$ cat config.mk
export PLATFORM = asap7
export DESIGN_NAME = pq_shift_queue
export DESIGN_NICKNAME = d
export VERILOG_FILES = /design/src/rtl/pq_pkg.sv /design/src/rtl/pq_cell.sv /design/src/rtl/pq_shift_queue.sv
export SDC_FILE = /design/constraint.sdc
export NUM_CORES = 1
export LEC_CHECK = 0
export BUFFER_PORTS_ARGS = -buffer_cell BUFx4_ASAP7_75t_R
export CAP_MARGIN = 5
export CORE_ASPECT_RATIO = 2
export CORE_UTILIZATION = 30
export CORNER = BC
export CTS_BUF_LIST = BUFx16f_ASAP7_75t_R
export CTS_CLUSTER_DIAMETER = 20
export DETAILED_ROUTE_END_ITERATION = 16
export SETUP_SLACK_MARGIN = 15.0
export SYNTH_ARGS = -nofsm -noshare
export SYNTH_HDL_FRONTEND = slang
export SYNTH_SLANG_ARGS = --single-unit
$ cat constraint.sdc
# times in ps, capacitances in fF
create_clock -name clk -period 950 [get_ports clk]
set_input_delay 142.5 -clock clk [delete_from_list [all_inputs] [get_ports clk]]
set_output_delay 142.5 -clock clk [all_outputs]
set_load 1 [all_outputs]
$ cat src/rtl/pq_pkg.sv
// Shared types and default sizing for the sorted shift-register priority queue.
package pq_pkg;

    localparam int PQ_DATA_W = 16;
    localparam int PQ_DEPTH  = 8;

    typedef logic [PQ_DATA_W-1:0] key_t;

    typedef enum logic [1:0] {
        HOLD     = 2'd0,
        LOAD_NEW = 2'd1,
        SHIFT_R  = 2'd2,
        SHIFT_L  = 2'd3
    } cell_op_t;

endpackage

$ cat src/rtl/pq_cell.sv
// One queue entry: key and valid flops, an enq_data < key comparator, and a
// next-value mux choosing between hold, new key, left neighbour or right neighbour.
module pq_cell
    import pq_pkg::*;
#(
    parameter int DATA_W = PQ_DATA_W
) (
    input  logic              clk,
    input  logic              rst,
    input  cell_op_t          op,
    input  logic [DATA_W-1:0] enq_data,
    input  logic [DATA_W-1:0] left_key,
    input  logic              left_valid,
    input  logic [DATA_W-1:0] right_key,
    input  logic              right_valid,
    output logic [DATA_W-1:0] key,
    output logic              valid,
    output logic              lt
);

    logic [DATA_W-1:0] key_r;
    logic              valid_r;
    logic [DATA_W-1:0] key_nxt_s;
    logic              valid_nxt_s;

    assign lt = (enq_data < key_r);

    // Next-value mux driven by the per-cell operation
    always_comb begin
        key_nxt_s   = key_r;
        valid_nxt_s = valid_r;
        case (op)
            HOLD: begin
                key_nxt_s   = key_r;
                valid_nxt_s = valid_r;
            end
            LOAD_NEW: begin
                key_nxt_s   = enq_data;
                valid_nxt_s = 1'b1;
            end
            SHIFT_R: begin
                key_nxt_s   = left_key;
                valid_nxt_s = left_valid;
            end
            SHIFT_L: begin
                key_nxt_s   = right_key;
                valid_nxt_s = right_valid;
            end
            default: begin
                key_nxt_s   = key_r;
                valid_nxt_s = valid_r;
            end
        endcase
    end

    // Entry storage
    always_ff @(posedge clk) begin
        if (rst) begin
            key_r   <= {DATA_W{1'b0}};
            valid_r <= 1'b0;
        end else begin
            key_r   <= key_nxt_s;
            valid_r <= valid_nxt_s;
        end
    end

    assign key   = key_r;
    assign valid = valid_r;

endmodule

$ cat src/rtl/pq_shift_queue.sv
// Sorted shift-register priority queue: minimum key at entry 0, equal keys
// leave in arrival order, one enqueue and/or one dequeue per cycle.
module pq_shift_queue
    import pq_pkg::*;
#(
    parameter int DATA_W = PQ_DATA_W,
    parameter int DEPTH  = PQ_DEPTH
) (
    input  logic                       clk,
    input  logic                       rst,
    input  logic                       enq_valid,
    input  logic [DATA_W-1:0]          enq_data,
    output logic                       enq_ready,
    output logic                       deq_valid,
    output logic [DATA_W-1:0]          deq_data,
    input  logic                       deq_ready,
    output logic [$clog2(DEPTH+1)-1:0] count
);

    localparam int CW = $clog2(DEPTH + 1);
    localparam logic [CW-1:0] DEPTH_C = CW'(DEPTH);
    localparam logic [CW-1:0] ONE_C   = CW'(1);

    logic [DATA_W-1:0] key_s [DEPTH];
    logic [DEPTH-1:0]  valid_s;
    logic [DEPTH-1:0]  lt_s;
    logic [DEPTH-1:0]  ge_s;
    logic [DEPTH+1:0]  ge_pad_s;
    cell_op_t          op_s [DEPTH];
    logic [CW-1:0]     count_r;
    logic              enq_fire_s;
    logic              deq_fire_s;

    assign enq_ready  = (count_r < DEPTH_C);
    assign deq_valid  = (count_r != {CW{1'b0}});
    assign enq_fire_s = enq_valid & enq_ready;
    assign deq_fire_s = deq_valid & deq_ready;

    // ge_s marks cells that stay ahead of the new key; it is a contiguous prefix
    // because the valid entries are sorted, so its length is the insert position.
    assign ge_s     = valid_s & ~lt_s;
    assign ge_pad_s = {1'b0, ge_s, 1'b1};

    // Per-cell operation from the prefix vector and the handshakes
    always_comb begin
        for (int i = 0; i < DEPTH; i++) begin
            op_s[i] = HOLD;
            if (enq_fire_s && !deq_fire_s) begin
                if (ge_s[i]) begin
                    op_s[i] = HOLD;
                end else if (ge_pad_s[i]) begin
                    op_s[i] = LOAD_NEW;
                end else begin
                    op_s[i] = SHIFT_R;
                end
            end else if (enq_fire_s && deq_fire_s) begin
                // Head leaves: cells before the slot move left, the key lands at p-1 (or 0)
                if (ge_pad_s[i+2]) begin
                    op_s[i] = SHIFT_L;
                end else if (ge_s[i]) begin
                    op_s[i] = LOAD_NEW;
                end else if (i == 0) begin
                    op_s[i] = LOAD_NEW;
                end else begin
                    op_s[i] = HOLD;
                end
            end else if (deq_fire_s) begin
                op_s[i] = SHIFT_L;
            end else begin
                op_s[i] = HOLD;
            end
        end
    end

    for (genvar g = 0; g < DEPTH; g++) begin : g_cell
        logic [DATA_W-1:0] left_key_s;
        logic              left_valid_s;
        logic [DATA_W-1:0] right_key_s;
        logic              right_valid_s;

        if (g == 0) begin : g_first
            assign left_key_s   = {DATA_W{1'b0}};
            assign left_valid_s = 1'b0;
        end else begin : g_inner_l
            assign left_key_s   = key_s[g-1];
            assign left_valid_s = valid_s[g-1];
        end

        if (g == DEPTH - 1) begin : g_last
            assign right_key_s   = {DATA_W{1'b0}};
            assign right_valid_s = 1'b0;
        end else begin : g_inner_r
            assign right_key_s   = key_s[g+1];
            assign right_valid_s = valid_s[g+1];
        end

        pq_cell #(
            .DATA_W(DATA_W)
        ) u_cell (
            .clk        (clk),
            .rst        (rst),
            .op         (op_s[g]),
            .enq_data   (enq_data),
            .left_key   (left_key_s),
            .left_valid (left_valid_s),
            .right_key  (right_key_s),
            .right_valid(right_valid_s),
            .key        (key_s[g]),
            .valid      (valid_s[g]),
            .lt         (lt_s[g])
        );
    end

    // Occupancy counter
    always_ff @(posedge clk) begin
        if (rst) begin
            count_r <= {CW{1'b0}};
        end else begin
            case ({enq_fire_s, deq_fire_s})
                2'b10:   count_r <= count_r + ONE_C;
                2'b01:   count_r <= count_r - ONE_C;
                default: count_r <= count_r;
            endcase
        end
    end

    assign count    = count_r;
    assign deq_data = key_s[0];

endmodule

$ cat asap7_excerpts/config.mk
# Excerpt of asap7/config.mk
# A value set with ?= is a default, which the design's own settings replace.
export DONT_USE_CELLS          = *x1p*_ASAP7* *xp*_ASAP7*
export DONT_USE_CELLS          += SDF* ICG*
export MIN_ROUTING_LAYER       ?= M2
export MIN_CLK_ROUTING_LAYER   ?= M4
export MAX_ROUTING_LAYER       ?= M7
$ cat asap7_excerpts/tech.lef
# Excerpt of asap7/lef/asap7_tech_1x_201209.lef
LAYER M1
  TYPE ROUTING ;
  DIRECTION VERTICAL ;
  PITCH 0.036 ;
  WIDTH 0.018 ;
END M1
LAYER M2
  TYPE ROUTING ;
  DIRECTION HORIZONTAL ;
  WIDTH 0.018 ;
  PITCH 0.045 0.036 ;
END M2
LAYER M3
  TYPE ROUTING ;
  DIRECTION VERTICAL ;
  PITCH 0.036 ;
  WIDTH 0.018 ;
END M3
LAYER M4
  TYPE ROUTING ;
  DIRECTION HORIZONTAL ;
  PITCH 0.048 ;
  WIDTH 0.024 ;
END M4
LAYER M5
  TYPE ROUTING ;
  DIRECTION VERTICAL ;
  PITCH 0.048 ;
  WIDTH 0.024 ;
END M5
LAYER M6
  TYPE ROUTING ;
  DIRECTION HORIZONTAL ;
  PITCH 0.064 ;
  WIDTH 0.032 ;
END M6
LAYER M7
  TYPE ROUTING ;
  DIRECTION VERTICAL ;
  PITCH 0.064 ;
  WIDTH 0.032 ;
  TYPE ROUTING ;
  DIRECTION VERTICAL ;
END M7
# Excerpt of asap7/lef/asap7sc7p5t_28_R_1x_220121a.lef
SITE asap7sc7p5t
  CLASS CORE ;
  SIZE 0.054 BY 0.270 ;
END asap7sc7p5t
$ cat asap7_excerpts/setRC.tcl
# Excerpt of asap7/setRC.tcl
# kohm/um and fF/um, for estimates until the routed wires are extracted.
set_layer_rc -layer M2 -resistance 4.62311E-02 -capacitance 1.84542E-01
set_layer_rc -layer M3 -resistance 3.63251E-02 -capacitance 1.53955E-01
set_layer_rc -layer M4 -resistance 2.03083E-02 -capacitance 1.89434E-01
set_layer_rc -layer M5 -resistance 1.93005E-02 -capacitance 1.71593E-01
set_layer_rc -layer M6 -resistance 1.18619E-02 -capacitance 1.76146E-01
set_layer_rc -layer M7 -resistance 1.25311E-02 -capacitance 1.47030E-01
set_wire_rc -signal -resistance 3.23151E-02 -capacitance 1.73323E-01
set_wire_rc -clock -resistance 5.13971E-02 -capacitance 1.44549E-01
$ cat asap7_excerpts/cells.lib
/* Excerpt of the cell library that the flow read, with its values unchanged. It holds, for a
   selection of cell families, the type with the most total area after synthesis. Some cells of the
   worst setup path after synthesis are included. Some of that path's arcs have their delay table,
   with only the index points near the path's slews and loads. Of an arc's conditions, only those
   that set its delay on the path are kept. The other tables are samples, cut to their first index
   points. All files have the units and conditions of the first. Everything else is left out. */
/* asap7/lib/NLDM/asap7sc7p5t_AO_RVT_FF_nldm_211120.lib.gz */
library (asap7sc7p5t_AO_RVT_FF_nldm_211120) {
  delay_model : table_lookup;
  capacitive_load_unit (1,ff);
  leakage_power_unit : "1pW";
  time_unit : "1ps";
  voltage_unit : "1V";
  nom_temperature : 0;
  nom_voltage : 0.77;
  operating_conditions (PVT_0P77V_0C) {
    process : 1;
    temperature : 0;
    voltage : 0.77;
  }
  lu_table_template (delay_template_7x7_x1) {
    variable_1 : input_net_transition;
    variable_2 : total_output_net_capacitance;
  }
  power_lut_template (power_template_7x7_x1) {
    variable_1 : input_transition_time;
    variable_2 : total_output_net_capacitance;
  }
  cell (AO31x2_ASAP7_75t_R) {
    area : 0.23328;
    pin (Y) {
      direction : output;
      function : "(A1 * A2 * A3) + (B)";
      max_capacitance : 92.16;
      timing () {
        related_pin : "B";
        timing_sense : positive_unate;
        timing_type : combinational;
        when : "(A1 * A2 * !A3)";
        cell_fall (delay_template_7x7_x1) {
          index_1 ("10, 20, 40");
          index_2 ("1.44, 2.88");
          values ( \
            "16.0038, 18.3179", \
            "18.9948, 21.2058", \
            "23.1877, 25.4902" \
          );
        }
      }
    }
    pin (A1) {
      direction : input;
      capacitance : 1.23661;
      rise_capacitance : 1.22024;
      fall_capacitance : 1.23661;
    }
    pin (A2) {
      direction : input;
      capacitance : 1.15767;
      rise_capacitance : 1.15767;
      fall_capacitance : 1.15603;
    }
    pin (A3) {
      direction : input;
      capacitance : 1.1476;
      rise_capacitance : 1.1476;
      fall_capacitance : 1.14603;
    }
    pin (B) {
      direction : input;
      capacitance : 0.995971;
      rise_capacitance : 0.995971;
      fall_capacitance : 0.99529;
    }
  }
  cell (AOI221x1_ASAP7_75t_R) {
    area : 0.20412;
    leakage_power () {
      value : 61.2019;
    }
    pin (Y) {
      direction : output;
      function : "(!A1 * !B1 * !C) + (!A1 * !B2 * !C) + (!A2 * !B1 * !C) + (!A2 * !B2 * !C)";
      max_capacitance : 46.08;
      internal_power () {
        related_pin : "C";
        when : "(!A1 * !A2 * !B1 * !B2)";
        rise_power (power_template_7x7_x1) {
          index_1 ("5, 10, 20");
          index_2 ("0.72, 1.44, 2.88");
          values ( \
            "0.271963, 0.275277, 0.278144", \
            "0.265318, 0.268745, 0.270345", \
            "0.264498, 0.267026, 0.26996" \
          );
        }
      }
    }
    pin (A1) {
      direction : input;
      capacitance : 0.975663;
      rise_capacitance : 0.958602;
      fall_capacitance : 0.975663;
    }
    pin (A2) {
      direction : input;
      capacitance : 0.929709;
      rise_capacitance : 0.919729;
      fall_capacitance : 0.929709;
    }
    pin (B1) {
      direction : input;
      capacitance : 0.978058;
      rise_capacitance : 0.962469;
      fall_capacitance : 0.978058;
    }
    pin (B2) {
      direction : input;
      capacitance : 0.937198;
      rise_capacitance : 0.927948;
      fall_capacitance : 0.937198;
    }
    pin (C) {
      direction : input;
      capacitance : 0.953341;
      rise_capacitance : 0.953341;
      fall_capacitance : 0.952166;
    }
  }
}
/* asap7/lib/NLDM/asap7sc7p5t_INVBUF_RVT_FF_nldm_220122.lib.gz */
library (asap7sc7p5t_INVBUF_RVT_FF_nldm_211120) {
  lu_table_template (delay_template_7x7_x1) {
    variable_1 : input_net_transition;
    variable_2 : total_output_net_capacitance;
  }
  cell (BUFx3_ASAP7_75t_R) {
    area : 0.08748;
    pin (Y) {
      direction : output;
      function : "A";
      max_capacitance : 92.16;
      timing () {
        related_pin : "A";
        timing_sense : positive_unate;
        timing_type : combinational;
        cell_fall (delay_template_7x7_x1) {
          index_1 ("5, 10");
          index_2 ("2.88, 5.76, 11.52");
          values ( \
            "13.7857, 16.5021, 21.2998", \
            "15.4008, 18.1104, 22.91" \
          );
        }
      }
    }
    pin (A) {
      direction : input;
      capacitance : 0.693513;
      rise_capacitance : 0.693366;
      fall_capacitance : 0.693513;
    }
  }
}
/* asap7/lib/NLDM/asap7sc7p5t_OA_RVT_FF_nldm_211120.lib.gz */
library (asap7sc7p5t_OA_RVT_FF_nldm_211120) {
  lu_table_template (delay_template_7x7_x1) {
    variable_1 : input_net_transition;
    variable_2 : total_output_net_capacitance;
  }
  cell (OA21x2_ASAP7_75t_R) {
    area : 0.10206;
    leakage_power () {
      value : 118.393;
    }
    pin (Y) {
      direction : output;
      function : "(A1 * B) + (A2 * B)";
      max_capacitance : 92.16;
    }
    pin (A1) {
      direction : input;
      capacitance : 0.618357;
      rise_capacitance : 0.61012;
      fall_capacitance : 0.618357;
    }
    pin (A2) {
      direction : input;
      capacitance : 0.64849;
      rise_capacitance : 0.64849;
      fall_capacitance : 0.648421;
    }
    pin (B) {
      direction : input;
      capacitance : 0.636321;
      rise_capacitance : 0.636321;
      fall_capacitance : 0.629252;
    }
  }
  cell (OAI21x1_ASAP7_75t_R) {
    area : 0.11664;
    pin (Y) {
      direction : output;
      function : "(!A1 * !A2) + (!B)";
      max_capacitance : 46.08;
      timing () {
        related_pin : "A2";
        timing_sense : negative_unate;
        timing_type : combinational;
        cell_rise (delay_template_7x7_x1) {
          index_1 ("20, 40, 80");
          index_2 ("0.72, 1.44, 2.88");
          values ( \
            "10.6223, 12.7978, 16.8088", \
            "13.2696, 15.9262, 20.5735", \
            "17.2274, 20.5181, 26.2519" \
          );
        }
      }
    }
    pin (A1) {
      direction : input;
      capacitance : 1.23921;
      rise_capacitance : 1.23921;
      fall_capacitance : 1.22492;
    }
    pin (A2) {
      direction : input;
      capacitance : 1.07892;
      rise_capacitance : 1.07761;
      fall_capacitance : 1.07892;
    }
    pin (B) {
      direction : input;
      capacitance : 1.37889;
      rise_capacitance : 1.37827;
      fall_capacitance : 1.37889;
    }
  }
}
/* asap7/lib/NLDM/asap7sc7p5t_SIMPLE_RVT_FF_nldm_211120.lib.gz */
library (asap7sc7p5t_SIMPLE_RVT_FF_nldm_250407) {
  lu_table_template (delay_template_7x7) {
    variable_1 : input_net_transition;
    variable_2 : total_output_net_capacitance;
  }
  cell (AND2x2_ASAP7_75t_R) {
    area : 0.08748;
    pin (Y) {
      direction : output;
      function : "(A * B)";
      max_capacitance : 92.16;
      timing () {
        related_pin : "A";
        timing_sense : positive_unate;
        timing_type : combinational;
        cell_fall (delay_template_7x7) {
          index_1 ("5, 10");
          index_2 ("2.88, 5.76, 11.52");
          values ( \
            "17.0451, 20.8803, 27.86", \
            "18.7461, 22.5859, 29.5735" \
          );
        }
      }
    }
    pin (A) {
      direction : input;
      capacitance : 0.565527;
      rise_capacitance : 0.565527;
      fall_capacitance : 0.554236;
    }
    pin (B) {
      direction : input;
      capacitance : 0.577011;
      rise_capacitance : 0.576139;
      fall_capacitance : 0.577011;
    }
  }
  cell (NAND2x1_ASAP7_75t_R) {
    area : 0.08748;
    cell_leakage_power : 73.0228;
    leakage_power () {
      value : 73.0228;
    }
    pin (Y) {
      direction : output;
      function : "(!A) + (!B)";
      max_capacitance : 46.08;
    }
    pin (A) {
      direction : input;
      capacitance : 1.07898;
      rise_capacitance : 1.07898;
      fall_capacitance : 1.04531;
    }
    pin (B) {
      direction : input;
      capacitance : 1.08055;
      rise_capacitance : 1.07894;
      fall_capacitance : 1.08055;
    }
  }
  cell (NOR2x1_ASAP7_75t_R) {
    area : 0.08748;
    pin (Y) {
      direction : output;
      function : "(!A * !B)";
      max_capacitance : 46.08;
      timing () {
        related_pin : "B";
        timing_sense : negative_unate;
        timing_type : combinational;
        cell_fall (delay_template_7x7) {
          index_1 ("20, 40");
          index_2 ("0.72, 1.44");
          values ( \
            "8.81029, 11.4265", \
            "11.1162, 14.5169" \
          );
        }
      }
    }
    pin (A) {
      direction : input;
      capacitance : 1.08944;
      rise_capacitance : 1.05275;
      fall_capacitance : 1.08944;
    }
    pin (B) {
      direction : input;
      capacitance : 1.10419;
      rise_capacitance : 1.10419;
      fall_capacitance : 1.10223;
    }
  }
  cell (OR5x1_ASAP7_75t_R) {
    area : 0.11664;
    pin (Y) {
      direction : output;
      function : "(A) + (B) + (C) + (D) + (E)";
      max_capacitance : 46.08;
      timing () {
        related_pin : "B";
        timing_sense : positive_unate;
        timing_type : combinational;
        cell_fall (delay_template_7x7) {
          index_1 ("10, 20");
          index_2 ("0.72, 1.44, 2.88");
          values ( \
            "28.5754, 31.7457, 36.8997", \
            "30.6456, 33.8186, 38.9584" \
          );
        }
      }
    }
    pin (A) {
      direction : input;
      capacitance : 0.56734;
      rise_capacitance : 0.56734;
      fall_capacitance : 0.565436;
    }
    pin (B) {
      direction : input;
      capacitance : 0.522478;
      rise_capacitance : 0.511084;
      fall_capacitance : 0.522478;
    }
    pin (C) {
      direction : input;
      capacitance : 0.520474;
      rise_capacitance : 0.508527;
      fall_capacitance : 0.520474;
    }
    pin (D) {
      direction : input;
      capacitance : 0.52088;
      rise_capacitance : 0.508005;
      fall_capacitance : 0.52088;
    }
    pin (E) {
      direction : input;
      capacitance : 0.561649;
      rise_capacitance : 0.547954;
      fall_capacitance : 0.561649;
    }
  }
  cell (XOR2x2_ASAP7_75t_R) {
    area : 0.16038;
    cell_leakage_power : 157.72;
    leakage_power () {
      value : 157.72;
    }
    pin (Y) {
      direction : output;
      function : "(A * !B) + (!A * B)";
      max_capacitance : 92.16;
    }
    pin (A) {
      direction : input;
      capacitance : 0.995826;
      rise_capacitance : 0.918719;
      fall_capacitance : 0.995826;
    }
    pin (B) {
      direction : input;
      capacitance : 1.08174;
      rise_capacitance : 1.08174;
      fall_capacitance : 1.0752;
    }
  }
}
/* asap7/lib/NLDM/asap7sc7p5t_SEQ_RVT_FF_nldm_220123.lib */
library (asap7sc7p5t_SEQ_RVT_FF_nldm_220123) {
  power_lut_template (passive_power_template_7x1) {
    variable_1 : input_transition_time;
  }
  cell (DFFHQNx1_ASAP7_75t_R) {
    area : 0.2916;
    leakage_power () {
      value : 150.698;
    }
    pin (QN) {
      direction : output;
      function : "IQN";
      max_capacitance : 46.08;
    }
    pin (CLK) {
      direction : input;
      capacitance : 0.52201;
      rise_capacitance : 0.517449;
      fall_capacitance : 0.52201;
      internal_power () {
        when : "(!D * !QN)";
        fall_power (passive_power_template_7x1) {
          index_1 ("5, 10, 20");
          values ( \
            "0.729938, 0.724046, 0.718802" \
          );
        }
      }
    }
    pin (D) {
      direction : input;
      capacitance : 0.62135;
      rise_capacitance : 0.62135;
      fall_capacitance : 0.619256;
    }
    ff (IQN,IQNN) {
      clocked_on : "CLK";
      next_state : "!D";
    }
  }
}
The excerpt's cells in the synthesized netlist:

Instances and area
* DFFHQNx1: count 140, total area 40.824 um^2
* AOI221x1: count 80, total area 16.330 um^2
* OA21x2: count 112, total area 11.431 um^2
* XOR2x2: count 50, total area 8.019 um^2
* NAND2x1: count 89, total area 7.786 um^2
* AND2x2: count 39, total area 3.412 um^2
* OAI21x1: count 25, total area 2.916 um^2
* BUFx3: count 16, total area 1.400 um^2
* NOR2x1: count 10, total area 0.875 um^2
* AO31x2: count 3, total area 0.700 um^2
* OR5x1: count 3, total area 0.350 um^2
* types not in the excerpt (37): count 788, total area 84.579 um^2
* total: count 1355, total area 178.620 um^2

Worst setup path after synthesis, arc by arc:

OpenSTA, ideal clock, no wires.

* kind: input port to flip-flop
* arrival at the input port: 142.5 ps

Arc by arc
* BUFx3: arc A->Y, edge in and out rise->rise, input slew 0.0 ps, load capacitance 7.00 fF, cell delay 15.8 ps, output arrival 158.3 ps
* BUFx2: arc A->Y, edge in and out rise->rise, input slew 17.0 ps, load capacitance 6.89 fF, cell delay 24.2 ps, output arrival 182.5 ps
* NOR2x1: arc B->Y, edge in and out rise->fall, input slew 23.4 ps, load capacitance 1.13 fF, cell delay 10.8 ps, output arrival 193.3 ps
* OR5x1: arc C->Y, edge in and out fall->fall, input slew 16.3 ps, load capacitance 1.09 fF, cell delay 33.5 ps, output arrival 226.8 ps
* OR5x1: arc B->Y, edge in and out fall->fall, input slew 13.4 ps, load capacitance 1.00 fF, cell delay 30.5 ps, output arrival 257.3 ps
* AO31x2: arc B->Y, edge in and out fall->fall, input slew 13.0 ps, load capacitance 1.76 fF, cell delay 17.4 ps, output arrival 274.7 ps
* AND2x2: arc A->Y, edge in and out fall->fall, input slew 7.7 ps, load capacitance 4.27 fF, cell delay 19.8 ps, output arrival 294.5 ps
* AO32x1: arc A1->Y, edge in and out fall->fall, input slew 14.0 ps, load capacitance 0.69 fF, cell delay 20.9 ps, output arrival 315.4 ps
* BUFx3: arc A->Y, edge in and out fall->fall, input slew 8.6 ps, load capacitance 7.05 fF, cell delay 18.7 ps, output arrival 334.1 ps
* BUFx2: arc A->Y, edge in and out fall->fall, input slew 14.8 ps, load capacitance 10.79 fF, cell delay 28.6 ps, output arrival 362.7 ps
* OAI21x1: arc A2->Y, edge in and out fall->rise, input slew 29.4 ps, load capacitance 0.65 fF, cell delay 11.6 ps, output arrival 374.3 ps
* OA21x2: arc A2->Y, edge in and out rise->rise, input slew 15.9 ps, load capacitance 0.62 fF, cell delay 16.8 ps, output arrival 391.1 ps

* arrival time: 391.1 ps
* required time: 935.0 ps
* setup slack: 543.9 ps

==> out/results.ini <==
[place]
placed_area_um2=180
buffer_ports.inserted=41
post-dp-hpwl_um=4170
gp_congestion=0.613

[timing]
final-hold-violation-count=0
worst_slew_pin_slew_ps=234
post-route-min-period_ps=548
slew-limit-headroom_pct=27.0
layout_worst_path_cycle_share_pct=57.7
finalMaxSlewViolations=0
grt_setup_unrepaired=no
final_setup_tns_ps=0
finalSetupViolCount=0
max_freq_mhz=1820
clock_skew_ps=4.98

[route]
detailroute.via_count=14400
first_pass_iters=7
post-route-drc-count=0
wl_um=5650
wire_per_inst_um=3.63
avgViaCountPerCell=9.26
ant_nets=0
drtIter0Drc=401

[global_routing]
grt_start_max_net_pins=51
grt_total_ovfl=0
gr-usage-all-layers_pct=9.54
number_of_global_route_vias_before_repair=13400
grt_pass1_wl_um=8070

[yosys]
yosysTopAreaCellShare_pct=22.9
syn_avg_cell_area_um2=0.132
postSynth.asyncResetShare_pct=0
synth_compound_area_share_pct=43.5
netlist_area_before_placement_um2=179
yosys_most_used_dff=DFFHQNx1
netlist_instances=1355
synth-adder-area-share_pct=0.963
main_combinational_cell_family_by_area_after_synthesis=compound AO/OA/AOI/OAI gates
synth.largest_area_cell=DFFHQNx1
netlist_top_cells_area=DFFHQNx1 (23%), AOI221x1 (9.1%), OA21x2 (6.4%), AO221x1 (5.2%), XOR2x2 (4.5%)
ys.warnings.count=1
synth_fp_nets=1377
yosysUniqueCellTypes=48
yosys_register_bits=140
seq_area_frac_synth_pct=22.9
post_synth_xor_area_fraction_pct=6.60
yosys.area_share.simple_pct=17.1

[clock_network]
ctsHtreeMaxLevel=4
tritoncts=built
post_cts_hold_buffer_count=0
clk_path_buf_depth=3
cts_post_setup_buffers_inserted=0
worst_setup_hold_path_clk_slew_ps=9
cts-buffers-inserted=25
cts-resized-gates=0
clock-sinks=140
clock-root-buffer=BUFx16f
clock_latency_ps=56

[layout]
final_design_area_no_fill_um2=188
share_of_cells_above_drive_strength_1_pct=35.6
mostFrequentLayoutCells=DFFHQNx1 (140), INVx1 (113), OA21x2 (112)
synthToLayoutAreaGrowth_pct=5.47
layout_commonest_cell=DFFHQNx1
fill_count=2736
insertedDiodeCount=0
final_net_count=1320

[worst_setup_path]
timing.critical_path.fanout_max=41
critPathLaunchType=flip-flop
timing_worst_setup_path_type=reg -> reg
critical_path_arrival_ps=597
crit_required_ps=999
crit_path_end_kind=flip-flop

[die]
initial_core_util_pct=30.2
dieWidth_um=19.3
die_area_um2=703
die_h_um=36.5
core_um2=591
placement_rows=127
ioPinCount=42

[power_and_ir_drop]
irDropWorstVdd_mv=2.49
cellLeakagePower_nw=110
power-per-cell-area_mw_per_mm2=11400

[min_path]
kind_of_path_behind_the_tightest_hold_check=reg -> reg

[status]
status=finished, final reports clean

[flow_run]
timing.max_cap.violations=0

[cell usage after synthesis (all sizes together) (6+ instances only)]
master / n
NAND2: 92
XNOR2: 18
AND3: 87
MAJ: 10
INV: 112
AO22: 29
AO221: 64
BUF: 132
OA211: 51
XOR2: 55
AOI21: 40
OR2: 31
AO21: 59
DFFHQN: 140
OA221: 16
AND4: 15
OAI21: 25
OR3: 10
AND5: 25
AOI221: 80
NOR2: 11
AOI22: 21
OA21: 112
AO211: 6
OA222: 33
AND2: 41
AOI211: 6
[layout make-up]
class                      count  area (um^2)  area share (%)
multi-input combinational    971          122            64.6
sequential                   140         40.8            21.7
clock buffer                  25         8.02            4.26
tap                          254         7.41            3.93
timing repair buffer          48         5.21            2.76
inverter                     112         4.90            2.60
clock inverter                 6        0.335           0.178
[path summary, 6_finish.rpt]
kind | cells past startpoint | end | slack (ps) | startpoint
setup / recovery | 9 | g_cell[7].u_cell.key[15] | 402 | count[3]
hold / removal | 2 | g_cell[0].u_cell.valid | 47 | g_cell[1].u_cell.valid
setup reg to reg | 9 | g_cell[7].u_cell.key[15] | 402 | count[3]
hold reg to reg | 2 | g_cell[0].u_cell.valid | 47 | g_cell[1].u_cell.valid
[stage by stage]
stage / hold slack, ps / power, mW / util (%) / instances / worst slack [ps]
after detailed placement: 47.3 / 1.77 / 30.5 / 1525 / 409
after global placement: 47.7 / 1.77 / 30.4 / 1521 / 390
final: 47.1 / 2.15 / 31.9 / 1556 / 402
after global routing: 49.0 / 2.20 / 31.9 / 1556 / 387
after floorplan: 44.6 / 1.60 / - / 1355 / 544
after CTS: 48.1 / 2.13 / 31.9 / 1556 / 410
[cells by family after synthesis]
family | Yosys count
compound gates | 560
simple gates | 326
xor+xnor | 73
buf+inv | 244
fa+ha+maj | 12
flops | 140
[worst max-delay path: stages (launching register included)]
cell	delay (ps)
DFFHQNx1	85
INVx1	34
OR4x1	82
NAND2x1	49
BUFx3	56
AND2x2	35
AND3x1	62
NAND2x1	55
AND5x1	37
AO221x1	23
[flip-flops by register name (all words and copies together) (netlist names)]
register and flops:
g_cell.u_cell.valid 8, g_cell.u_cell.key 128, count 4
[routing by layer]
layer	vias up	part of all wire, %	wire [um]	GRT usage, %
M1	5051	-	-	-
M2	8144	28	1550	15.1
M3	955	58	3280	23.2
M4	251	5.2	296	1.18
M5	2	9.1	512	5.93
M6	2	0	0	0.00910
M7	-	0.089	5	0.179
[where the power goes]
group	internal [mW]	total [mW]	switching [mW]
registers	0.428	0.613	0.185
clock network	0.241	0.358	0.117
logic	0.565	1.18	0.611
No activity file was read; power rests on OpenSTA's default activity.
